[src/rtl/md_pkg.sv]
// Shared op codes, state encoding and helpers for the mult/div issue path.
package md_pkg;

  localparam logic [2:0] MD_MFLO  = 3'b000;
  localparam logic [2:0] MD_MULTU = 3'b001;
  localparam logic [2:0] MD_MULT  = 3'b010;
  localparam logic [2:0] MD_DIVU  = 3'b011;
  localparam logic [2:0] MD_DIV   = 3'b100;
  localparam logic [2:0] MD_MTLO  = 3'b101;
  localparam logic [2:0] MD_MTHI  = 3'b110;
  localparam logic [2:0] MD_MFHI  = 3'b111;

  localparam int MD_MULT_LAT = 5;
  localparam int MD_DIV_LAT  = 10;

  typedef enum logic {
    MD_IDLE = 1'b0,
    MD_RUN  = 1'b1
  } md_state_e;

  function automatic logic is_md_long(input logic [2:0] op);
    return (op == MD_MULTU) || (op == MD_MULT) ||
           (op == MD_DIVU)  || (op == MD_DIV);
  endfunction

  function automatic logic is_md_div(input logic [2:0] op);
    return (op == MD_DIVU) || (op == MD_DIV);
  endfunction

endpackage

[src/rtl/md_lat_counter.sv]
// Latency countdown for in-flight mult/div ops.
// last flags the commit cycle (cnt == 1).
module md_lat_counter #(
  parameter int CNT_W = 4
) (
  input  logic             clk,
  input  logic             reset_n,
  input  logic             load,
  input  logic [CNT_W-1:0] load_val,
  input  logic             dec,
  input  logic             clr,
  output logic             last
);

  logic [CNT_W-1:0] cnt;

  always_ff @(posedge clk or negedge reset_n) begin
    if (!reset_n) begin
      cnt <= '0;
    end else if (clr) begin
      cnt <= '0;
    end else if (load) begin
      cnt <= load_val;
    end else if (dec && (cnt != '0)) begin
      cnt <= cnt - 1'b1;
    end
  end

  assign last = (cnt == CNT_W'(1));

endmodule

[src/rtl/md_issue_ctrl.sv]
// Mult/div issue controller: drives the HI/LO core ctrl interface.
// Optional MD_CANCEL_EN adds a cancel input for exception flush.
module md_issue_ctrl
  import md_pkg::*;
#(
  parameter int MULT_LAT = MD_MULT_LAT,
  parameter int DIV_LAT  = MD_DIV_LAT,
  parameter int CNT_W    = 4
) (
  input  logic        clk,
  input  logic        reset_n,
  input  logic        req_valid,
  input  logic [2:0]  req_op,
  input  logic [31:0] req_a,
  input  logic [31:0] req_b,
`ifdef MD_CANCEL_EN
  input  logic        cancel,
`endif
  output logic        req_ready,
  output logic        busy,
  output logic [31:0] md_a,
  output logic [31:0] md_b,
  output logic [2:0]  md_ctrl,
  input  logic [31:0] md_s,
  output logic [31:0] rd_data
);

  md_state_e   state;
  logic [2:0]  op_q;
  logic [31:0] a_q;
  logic [31:0] b_q;
  logic        kill;
  logic        idle;
  logic        accept;
  logic        last;
  logic        div0;
  logic [CNT_W-1:0] lat_val;

`ifdef MD_CANCEL_EN
  assign kill = cancel;
`else
  assign kill = 1'b0;
`endif

  assign idle    = (state == MD_IDLE);
  assign accept  = idle && req_valid && !kill && is_md_long(req_op);
  assign lat_val = is_md_div(req_op) ? CNT_W'(DIV_LAT)
                                     : CNT_W'(MULT_LAT);
  assign div0    = is_md_div(op_q) && (b_q == '0);

  md_lat_counter #(
    .CNT_W(CNT_W)
  ) u_cnt (
    .clk     (clk),
    .reset_n (reset_n),
    .load    (accept),
    .load_val(lat_val),
    .dec     (!idle),
    .clr     (!idle && kill),
    .last    (last)
  );

  always_ff @(posedge clk or negedge reset_n) begin
    if (!reset_n) begin
      state <= MD_IDLE;
      op_q  <= MD_MFLO;
      a_q   <= '0;
      b_q   <= '0;
    end else begin
      unique case (state)
        MD_IDLE: begin
          if (accept) begin
            state <= MD_RUN;
            op_q  <= req_op;
            a_q   <= req_a;
            b_q   <= req_b;
          end
        end
        MD_RUN: begin
          if (kill || last) state <= MD_IDLE;
        end
      endcase
    end
  end

  // Divide by zero still burns the full latency but never commits.
  always_comb begin
    req_ready = idle && !kill;
    busy      = !idle;
    md_a      = idle ? req_a : a_q;
    md_b      = idle ? req_b : b_q;
    md_ctrl   = MD_MFLO;
    unique case (state)
      MD_IDLE: begin
        if (req_valid && !kill && !is_md_long(req_op))
          md_ctrl = req_op;
      end
      MD_RUN: begin
        if (last && !kill && !div0)
          md_ctrl = op_q;
      end
    endcase
  end

  assign rd_data = md_s;

endmodule

[config.mk]
export PLATFORM = asap7
export DESIGN_NAME = md_issue_ctrl
export DESIGN_NICKNAME = d
export VERILOG_FILES = /design/src/rtl/md_pkg.sv /design/src/rtl/md_lat_counter.sv /design/src/rtl/md_issue_ctrl.sv
export SDC_FILE = /design/constraint.sdc
export NUM_CORES = 1
export LEC_CHECK = 0
export BUFFER_PORTS_ARGS = -buffer_cell BUFx2_ASAP7_75t_R
export CORE_MARGIN = 0.75
export CORE_UTILIZATION = 45
export CORNER = BC
export CTS_CLUSTER_SIZE = 28
export DETAILED_ROUTE_END_ITERATION = 6
export GPL_TIMING_DRIVEN = 0
export PLACE_DENSITY = 0.75
export SLEW_MARGIN = 20
export SYNTH_ARGS = -nofsm -noshare
export SYNTH_HDL_FRONTEND = slang
export SYNTH_SLANG_ARGS = --single-unit
export TNS_END_PERCENT = 10
[constraint.sdc]
# times in ps, capacitances in fF
create_clock -name clk -period 210 [get_ports clk]
set_input_delay 42 -clock clk [delete_from_list [all_inputs] [get_ports clk]]
set_output_delay 42 -clock clk [all_outputs]
set_load 5 [all_outputs]
[asap7_excerpts/config.mk]
# From asap7/config.mk (excerpt)
# The design's config.mk overrides what is set with ?=.
export DONT_USE_CELLS          = *x1p*_ASAP7* *xp*_ASAP7*
export DONT_USE_CELLS          += SDF* ICG*
export PLACE_DENSITY ?= 0.60
export MIN_ROUTING_LAYER       ?= M2
export MIN_CLK_ROUTING_LAYER   ?= M4
export MAX_ROUTING_LAYER       ?= M7
[asap7_excerpts/tech.lef]
# From asap7/lef/asap7_tech_1x_201209.lef (excerpt)
LAYER M1
  TYPE ROUTING ;
  DIRECTION VERTICAL ;
  PITCH 0.036 ;
  WIDTH 0.018 ;
END M1
LAYER M2
  TYPE ROUTING ;
  DIRECTION HORIZONTAL ;
  WIDTH 0.018 ;
  PITCH 0.045 0.036 ;
END M2
LAYER M3
  TYPE ROUTING ;
  DIRECTION VERTICAL ;
  PITCH 0.036 ;
  WIDTH 0.018 ;
END M3
LAYER M4
  TYPE ROUTING ;
  DIRECTION HORIZONTAL ;
  PITCH 0.048 ;
  WIDTH 0.024 ;
END M4
LAYER M5
  TYPE ROUTING ;
  DIRECTION VERTICAL ;
  PITCH 0.048 ;
  WIDTH 0.024 ;
END M5
LAYER M6
  TYPE ROUTING ;
  DIRECTION HORIZONTAL ;
  PITCH 0.064 ;
  WIDTH 0.032 ;
END M6
LAYER M7
  TYPE ROUTING ;
  DIRECTION VERTICAL ;
  PITCH 0.064 ;
  WIDTH 0.032 ;
  TYPE ROUTING ;
  DIRECTION VERTICAL ;
END M7
# From asap7/lef/asap7sc7p5t_28_R_1x_220121a.lef (excerpt)
SITE asap7sc7p5t
  CLASS CORE ;
  SIZE 0.054 BY 0.270 ;
END asap7sc7p5t
[asap7_excerpts/setRC.tcl]
# From asap7/setRC.tcl (excerpt)
# kohm/um and fF/um, for estimates until the routed wires are extracted.
set_layer_rc -layer M2 -resistance 4.62311E-02 -capacitance 1.84542E-01
set_layer_rc -layer M3 -resistance 3.63251E-02 -capacitance 1.53955E-01
set_layer_rc -layer M4 -resistance 2.03083E-02 -capacitance 1.89434E-01
set_layer_rc -layer M5 -resistance 1.93005E-02 -capacitance 1.71593E-01
set_layer_rc -layer M6 -resistance 1.18619E-02 -capacitance 1.76146E-01
set_layer_rc -layer M7 -resistance 1.25311E-02 -capacitance 1.47030E-01
set_wire_rc -signal -resistance 3.23151E-02 -capacitance 1.73323E-01
set_wire_rc -clock -resistance 5.13971E-02 -capacitance 1.44549E-01
[asap7_excerpts/cells.lib]
/* An excerpt, not the whole library; the values are those that the flow read. Cells: for some kinds
   of gate, the type with the most total area after synthesis. It also covers part of the worst
   setup path after layout. Delay tables are given for some arcs of that path, cut to the rows and
   columns near its slews and loads. Of an arc's conditions, only those that set its delay on the
   path are kept. All files have the units and conditions of the first. Everything else is left out.
   */
/* asap7/lib/NLDM/asap7sc7p5t_AO_RVT_FF_nldm_211120.lib.gz */
library (asap7sc7p5t_AO_RVT_FF_nldm_211120) {
  delay_model : table_lookup;
  capacitive_load_unit (1,ff);
  leakage_power_unit : "1pW";
  time_unit : "1ps";
  voltage_unit : "1V";
  input_threshold_pct_fall : 50;
  input_threshold_pct_rise : 50;
  nom_temperature : 0;
  nom_voltage : 0.77;
  output_threshold_pct_fall : 50;
  output_threshold_pct_rise : 50;
  slew_lower_threshold_pct_fall : 10;
  slew_lower_threshold_pct_rise : 10;
  slew_upper_threshold_pct_fall : 90;
  slew_upper_threshold_pct_rise : 90;
  operating_conditions (PVT_0P77V_0C) {
    process : 1;
    temperature : 0;
    voltage : 0.77;
  }
  lu_table_template (delay_template_7x7_x1) {
    variable_1 : input_net_transition;
    variable_2 : total_output_net_capacitance;
  }
  cell (AO21x1_ASAP7_75t_R) {
    area : 0.08748;
    leakage_power () {
      value : 82.0151;
    }
    pin (Y) {
      direction : output;
      function : "(A1 * A2) + (B)";
    }
    pin (A1) {
      direction : input;
      capacitance : 0.620008;
    }
    pin (A2) {
      direction : input;
      capacitance : 0.634173;
    }
    pin (B) {
      direction : input;
      capacitance : 0.634463;
    }
  }
  cell (AO21x2_ASAP7_75t_R) {
    area : 0.10206;
    pin (Y) {
      direction : output;
      function : "(A1 * A2) + (B)";
      timing () {
        related_pin : "B";
        timing_sense : positive_unate;
        timing_type : combinational;
        when : "(!A1 * A2)";
        cell_fall (delay_template_7x7_x1) {
          index_1 ("5, 10");
          index_2 ("2.88, 5.76");
          values ( \
            "20.662, 24.7912", \
            "21.7976, 25.9234" \
          );
        }
      }
    }
    pin (A1) {
      direction : input;
      capacitance : 0.619635;
    }
    pin (A2) {
      direction : input;
      capacitance : 0.635558;
    }
    pin (B) {
      direction : input;
      capacitance : 0.635811;
    }
  }
}
/* asap7/lib/NLDM/asap7sc7p5t_INVBUF_RVT_FF_nldm_220122.lib.gz */
library (asap7sc7p5t_INVBUF_RVT_FF_nldm_211120) {
  lu_table_template (delay_template_7x7_x1) {
    variable_1 : input_net_transition;
    variable_2 : total_output_net_capacitance;
  }
  cell (BUFx2_ASAP7_75t_R) {
    area : 0.0729;
    leakage_power () {
      value : 86.9786;
    }
    pin (Y) {
      direction : output;
      function : "A";
    }
    pin (A) {
      direction : input;
      capacitance : 0.577042;
    }
  }
  cell (INVx1_ASAP7_75t_R) {
    area : 0.04374;
    pin (Y) {
      direction : output;
      function : "!A";
      timing () {
        related_pin : "A";
        timing_sense : negative_unate;
        timing_type : combinational;
        cell_fall (delay_template_7x7_x1) {
          index_1 ("40, 80");
          index_2 ("1.44, 2.88, 5.76");
          values ( \
            "13.0167, 18.6943, 27.2499", \
            "16.525, 24.021, 35.6269" \
          );
        }
      }
    }
    pin (A) {
      direction : input;
      capacitance : 0.683716;
    }
  }
}
/* asap7/lib/NLDM/asap7sc7p5t_OA_RVT_FF_nldm_211120.lib.gz */
library (asap7sc7p5t_OA_RVT_FF_nldm_211120) {
  lu_table_template (delay_template_7x7_x1) {
    variable_1 : input_net_transition;
    variable_2 : total_output_net_capacitance;
  }
  cell (OAI22x1_ASAP7_75t_R) {
    area : 0.1458;
    pin (Y) {
      direction : output;
      function : "(!A1 * !A2) + (!B1 * !B2)";
      timing () {
        related_pin : "B1";
        timing_sense : negative_unate;
        timing_type : combinational;
        when : "(A1 * A2 * !B2)";
        cell_rise (delay_template_7x7_x1) {
          index_1 ("10, 20");
          index_2 ("0.72, 1.44");
          values ( \
            "10.254, 12.1332", \
            "12.2839, 14.3653" \
          );
        }
      }
    }
    pin (A1) {
      direction : input;
      capacitance : 1.19764;
    }
    pin (A2) {
      direction : input;
      capacitance : 1.33519;
    }
    pin (B1) {
      direction : input;
      capacitance : 1.10439;
    }
    pin (B2) {
      direction : input;
      capacitance : 1.24926;
    }
  }
}
/* asap7/lib/NLDM/asap7sc7p5t_SIMPLE_RVT_FF_nldm_211120.lib.gz */
library (asap7sc7p5t_SIMPLE_RVT_FF_nldm_250407) {
  lu_table_template (delay_template_7x7) {
    variable_1 : input_net_transition;
    variable_2 : total_output_net_capacitance;
  }
  cell (NOR2x1_ASAP7_75t_R) {
    area : 0.08748;
    cell_leakage_power : 45.8729;
    leakage_power () {
      value : 45.8729;
    }
    pin (Y) {
      direction : output;
      function : "(!A * !B)";
    }
    pin (A) {
      direction : input;
      capacitance : 1.08944;
    }
    pin (B) {
      direction : input;
      capacitance : 1.10419;
    }
  }
  cell (OR4x1_ASAP7_75t_R) {
    area : 0.10206;
    pin (Y) {
      direction : output;
      function : "(A) + (B) + (C) + (D)";
      timing () {
        related_pin : "C";
        timing_sense : positive_unate;
        timing_type : combinational;
        cell_fall (delay_template_7x7) {
          index_1 ("5, 10, 20");
          index_2 ("1.44, 2.88, 5.76");
          values ( \
            "27.8934, 32.5978, 40.5182", \
            "28.7735, 33.4832, 41.4054", \
            "30.5369, 35.2469, 43.1719" \
          );
        }
      }
    }
    pin (A) {
      direction : input;
      capacitance : 0.65693;
    }
    pin (B) {
      direction : input;
      capacitance : 0.613645;
    }
    pin (C) {
      direction : input;
      capacitance : 0.612334;
    }
    pin (D) {
      direction : input;
      capacitance : 0.630443;
    }
  }
}
/* asap7/lib/NLDM/asap7sc7p5t_SEQ_RVT_FF_nldm_220123.lib */
library (asap7sc7p5t_SEQ_RVT_FF_nldm_220123) {
  cell (DFFASRHQNx1_ASAP7_75t_R) {
    area : 0.37908;
    leakage_power () {
      value : 190.671;
    }
    pin (QN) {
      direction : output;
      function : "IQN";
    }
    pin (CLK) {
      direction : input;
      capacitance : 0.503152;
    }
    pin (D) {
      direction : input;
      capacitance : 0.623429;
    }
    pin (RESETN) {
      direction : input;
      capacitance : 0.802909;
    }
    pin (SETN) {
      direction : input;
      capacitance : 1.16446;
    }
    ff (IQN,IQNN) {
      clear : "!SETN";
      clocked_on : "CLK";
      next_state : "!D";
      preset : "!RESETN";
    }
  }
}
Word level (Yosys, flattened, before mapping)
Cells that the tools add are included.

word-level totals
  register bits = 72
  bits of input ports = 102
  output and inout bits = 101

cells by class
  $add $sub $neg = 1
  eq/ne operators = 7
  multiplexer cells = 11
  bitwise gates (word level) = 1
  reductions and logical operators = 17

operators by type and width
  kind                                                                    count
  32-bit 2-to-1 mux                                                       2
  32-bit zero test                                                        1
  4-bit 2-to-1 mux                                                        3
  3-bit by 2-bit equality test with 1-bit output (second input constant)  3
  3-bit equality test (second input constant)                             2
  1-bit logical AND                                                       6
  3-bit 2-to-1 mux                                                        2
  3-bit one-hot mux with 2 select lines                                   1
  1-bit logical OR                                                        5
  4-bit by 1-bit equality test with 1-bit output (second input constant)  1
  4-bit nonzero test                                                      1
  4-bit by 1-bit subtractor with 4-bit output (second input constant)     1
  3-bit by 1-bit equality test with 1-bit output (second input constant)  1
  1-bit zero test                                                         2
  1-bit 2-to-1 mux                                                        2
  1-bit one-hot mux with 2 select lines                                   1
  2-bit AND reduction                                                     1
  2-bit nonzero test                                                      1
  1-bit NOT                                                               1

Depth between registers and ports, before layout
  depth after elaboration = 8
  gate-level depth with buffers = 7
  gate-level depth less buffers = 5

By module
From an unflattened synthesis, not the netlist that was laid out.

unflattened totals
  cells, all modules = 457
  area total of the unflattened synthesis = 61.542 µm²

by module, submodules not included
  module          times used  cells an instance  area each (µm²)
  md_issue_ctrl   1           429                57.751
  md_lat_counter  1           28                 3.791

Worst setup path before layout
OpenSTA, ideal clock, no wires.

  path kind = register to output
  start point = register state
  end point = output md_b[16]
  data arrival time = 174.8 ps
  required time = 168.0 ps
  path slack = -6.8 ps
  stages on the path, launching flop included = 6
  cell sequence = DFFASRHQNx1 BUFx2 BUFx2 BUFx2 NOR2x1 AO21x1

between the ends
  longest elaborated chain between the ends = 1

ends and longest elaborated chain
  element                   RTL line             RTL
  start: declaration        md_issue_ctrl.sv:28  md_state_e state;
  start signal: assignment  md_issue_ctrl.sv:65  state <= MD_IDLE;
  start signal: assignment  md_issue_ctrl.sv:73  state <= MD_RUN;
  start signal: assignment  md_issue_ctrl.sv:80  if (kill || last) state <= MD_IDLE;
  32-bit 2-to-1 mux         md_issue_ctrl.sv:91  md_b = idle ? req_b : b_q;
  end: declaration          md_issue_ctrl.sv:22  output logic [31:0] md_b,

Every way passes these cells.

Worst setup path after layout
  start point = register u_cnt.cnt[1]
  end point = output md_ctrl[1]

between the ends
  longest elaborated chain between the ends = 4

ends and longest elaborated chain
  element                                         RTL line              RTL
  start: declaration                              md_lat_counter.sv:15  logic [CNT_W-1:0] cnt;
  start signal: assignment                        md_lat_counter.sv:23  cnt <= load_val;
  start signal: assignment                        md_lat_counter.sv:25  cnt <= cnt - 1'b1;
  4-bit by 1-bit equality test with 1-bit output  md_lat_counter.sv:29  assign last = (cnt == CNT_W'(1));
  1-bit logical AND                               md_issue_ctrl.sv:99   if (last && !kill && !div0)
  3-bit 2-to-1 mux                                md_issue_ctrl.sv:99
  3-bit one-hot mux with 2 select lines           md_issue_ctrl.sv:93   unique case (state)
  end: declaration                                md_issue_ctrl.sv:23   output logic [2:0] md_ctrl,

Every way passes these cells.

Cells and area after synthesis, for the excerpt's cell types
cells by type
  library cell      count  area (µm²)
  DFFASRHQNx1       72     27.294
  NOR2x1            128    11.197
  AO21x1            74     6.474
  AO21x2            57     5.817
  BUFx2             47     3.426
  INVx1             11     0.481
  OAI22x1           3      0.437
  OR4x1             1      0.102
  other types (21)  60     7.319
  all cells         453    62.548

Worst setup path after layout, arc by arc
With extracted wires. A load is pins plus wire; the timer also models wire resistance, so a delay can differ from the table's value at that load.

start of the path
  path kind = register to output
  clock arrival at the launching flip-flop = 45.6 ps

arcs
  library cell  arc      transitions  input wire delay (ps)  slew at the input (ps)  output load (fF)  cell delay (ps)
  DFFASRHQNx1   CLK->QN  rise->rise   0.0                    15.8                    5.05              56.3
  INVx1         A->Y     rise->fall   0.9                    41.4                    1.53              13.5
  OR4x1         C->Y     fall->fall   0.1                    16.9                    1.46              30.0
  OR2x2         B->Y     fall->fall   0.1                    14.6                    0.71              17.8
  AO21x2        B->Y     fall->fall   0.1                    6.2                     4.18              22.5
  OAI22x1       B1->Y    fall->rise   0.6                    15.7                    0.81              11.6
  BUFx3         A->Y     rise->rise   0.1                    19.5                    5.13              19.5

end of the path
  data arrival time = 219.0 ps
  required time = 168.0 ps
  path slack = -51.0 ps

==> run_results.csv <==
group,metric,value,unit
logic_synthesis,synth_top_area_frac,0.436,
layout,diodes,0,
routing,drt-m2-wl,515,um
logic_synthesis,yosysWarnings,1,
grt,gr-usage-m4,0.0317,
routing,avgViaCountPerCell,6.38,
setup_path,worstRegToRegCells,8,
sta,setup_violations,67,
hold_path,hold_class,"primary input to asynchronous set/reset pin",
grt,use_m2,0.220,
sta,period_share,1.24,
clocking,h-tree-depth,3,
place,gp_congestion,0.591,
grt,m3_usage,0.198,
layout,area_growth,40.9,%
sta,rsz0062_at_grt,"yes",
setup_path,critical_path_required,168,ps
setup_path,cp_max_fo,6,
routing,wirelength,1.49,mm
clocking,clkLatencyLatePin,46,ps
sta,hold_violations,0,
layout,final_cell_mix,"BUFx2, NOR2x1, BUFx3, AO21x1",
sta,min_period,261,ps
layout,layout_commonest_cell,"BUFx2",
die,pin_count,203,
grt,grt_max_degree,73,
layout,drive_gt1_frac,0.468,
routing,wl_m4,160,um
clocking,root_buffer,"BUFx4",
grt,grt_pass1_wl,2.35,mm
routing,dr_wl_m3,702,um
routing,detail-route-antenna-nets,0,
logic_synthesis,syn_inst,453,
pwr,cellPowerDensity,48500,nW/um^2
grt,track_usage,0.102,
sta,clock-skew-final,2.32,ps
setup_path,startpoint_type,"register",
outcome,run_status,"finished with violations",
setup_path,arrival,219,ps
clocking,hold_buffers,0,
logic_synthesis,synthTopCellsByArea,"DFFASRHQNx1, NOR2x1, AO21x1",
grt,grt_pass1_vias,5232,
outcome,violations,"negative setup slack",
routing,drt-wirelength-per-cell,1.83,um
die,die-area,177,sq um
place,dp_hpwl,1.12,mm
clocking,cts_num_sinks,72,
job,max_cap_violations,0,
logic_synthesis,yosysSeqAreaShare,0.436,
routing,num_vias,5200,
sta,drv_slew,0,
sta,tightestPinTransition,81.9,ps
layout,fin_cells,815,
sta,setup_ws,-51.0,ps
clocking,cts_inserted_buffers,9,
routing,first_iter_violations,81,
pwr,peakVddDrop,16.4,mV
die,die_w,13.3,um
die,die_h,13.3,um
place,dpl.cell_count,780,
setup_path,critPathCaptureType,"output pin",
layout,final_core_util,0.645,
logic_synthesis,synth_area_leader_cell,"DFFASRHQNx1",
grt,grt_busiest_layer,"M2",
die,core-area,137,sq um
clocking,cts_tree,"built",
die,start_util,0.458,
setup_path,critical_path_class,"register to output pin",
sta,slew_headroom,0.744,
clocking,clk_pin_slew,16,ps
grt,globalRouteOverflowTotal,0,
place,io_buffers,170,
logic_synthesis,ys_types,29,
pwr,p_total,0.00427,W
die,core.rowCount,43,
layout,nNetsFinal,829,
sta,fmax,3.83,GHz
pwr,p_leak,46.2,nW
logic_synthesis,syn_area_per_cell,0.138,sq um
logic_synthesis,netlist_area,62.5,sq um
clocking,cts_max_path_buffers,2,
routing,drt_first_pass_iters,3,
routing,drc_errors,0,
logic_synthesis,ys_ff_latch,72,
logic make-up (layout without fill, tap and decap cells):
group                  count (synthesis)  after routing  share of synthesized area
AND/OR/NAND/NOR                      158            158                      0.227
buffers and inverters                 73            278                      0.103
XOR/XNOR                               1              1                    0.00280
flip-flops                            72             72                      0.436
other                                  1             72                   0.000699
AO/OA/AOI/OAI                        148            148                      0.229
synth_stat cells, drive strengths merged:
| master | count |
|---|---|
| OAI22 | 3 |
| OR4 | 1 |
| NOR2 | 129 |
| AND2 | 3 |
| BUF | 61 |
| OAI21 | 1 |
| OR2 | 1 |
| XNOR2 | 1 |
| NAND2 | 3 |
| OR3 | 2 |
| OA211 | 1 |
| DFFASRHQN | 72 |
| AND4 | 8 |
| AOI21 | 4 |
| AND3 | 8 |
| OA22 | 2 |
| AO21 | 131 |
| OA21 | 5 |
| INV | 12 |
| AND5 | 3 |
| AO32 | 1 |
| TIEHI | 1 |
timing repair:
item	4_1_cts	5_1_grt
endpoints found under the setup margin	68	68
pin swaps	3	0
setup buffers	15	1
gates cloned	2	2
gates resized for setup	102	27
critical path: stages, from the launching register on:
cell,delay [ps]
DFFASRHQNx1,56
INVx1,13
OR4x1,30
OR2x2,18
AO21x2,23
OAI22x1,12
BUFx3,19
report_power, final:
part	switching, W	leakage [nW]	internal, W	total (W)
Clock	0.000167	1.29	0.000187	0.000354
Combinational	0.00135	36.6	0.00142	0.00278
Sequential	0.000255	8.31	0.000881	0.00114
stage by stage:
| stage | TNS [ps] | instance area, sq um | hold WS (ps) | setup slack (ps) |
|---|---|---|---|---|
| global placement | -539 | 80.6 | 39.9 | -13.7 |
| CTS | -1678 | 86.4 | 6.44 | -51.0 |
| finish | -1529 | 88.1 | 2.72 | -51.0 |
| global route | -1954 | 88.1 | 2.05 | -58.2 |
| floorplan | -287 | 65.7 | 25.1 | -6.78 |
| detailed placement | -598 | 80.6 | 40.1 | -14.0 |
registers in the layout, summed over array words and instances, names as in the netlist:
| register | cells |
|---|---|
| op_q | 3 |
| u_cnt.cnt | 4 |
| state | 1 |
| b_q | 32 |
| a_q | 32 |
routing by layer:
layer  part of all wire  vias to the layer above
M6                    0                        0
M5                0.074                        0
M1                    -                     1952
M3                 0.47                      405
M4                 0.11                      142
M2                 0.35                     2701
M7                    0                        -
final cells by class:
class | count | area (sq um)
Sequential cell | 72 | 27.3
Clock buffer | 13 | 1.62
Tie cell | 72 | 3.15
Fill cell | 762 | 48.6
Timing Repair Buffer | 192 | 16.4
Buffer | 61 | 7.70
Tap cell | 86 | 2.51
Multi-Input combinational cell | 307 | 28.9
Inverter | 12 | 0.554
worst paths after layout:
kind / start / to / slack (ps)
max: u_cnt.cnt[1] / md_ctrl[1] / -51
min: reset_n / a_q[15] / 3
max reg2reg: state / a_q[26] / 16
min reg2reg: a_q[3] / a_q[3] / 40
max in group asynchronous: reset_n / b_q[19] / 129
min in group clk: req_a[3] / a_q[3] / 8
No activity file was read; power rests on OpenSTA's default activity.
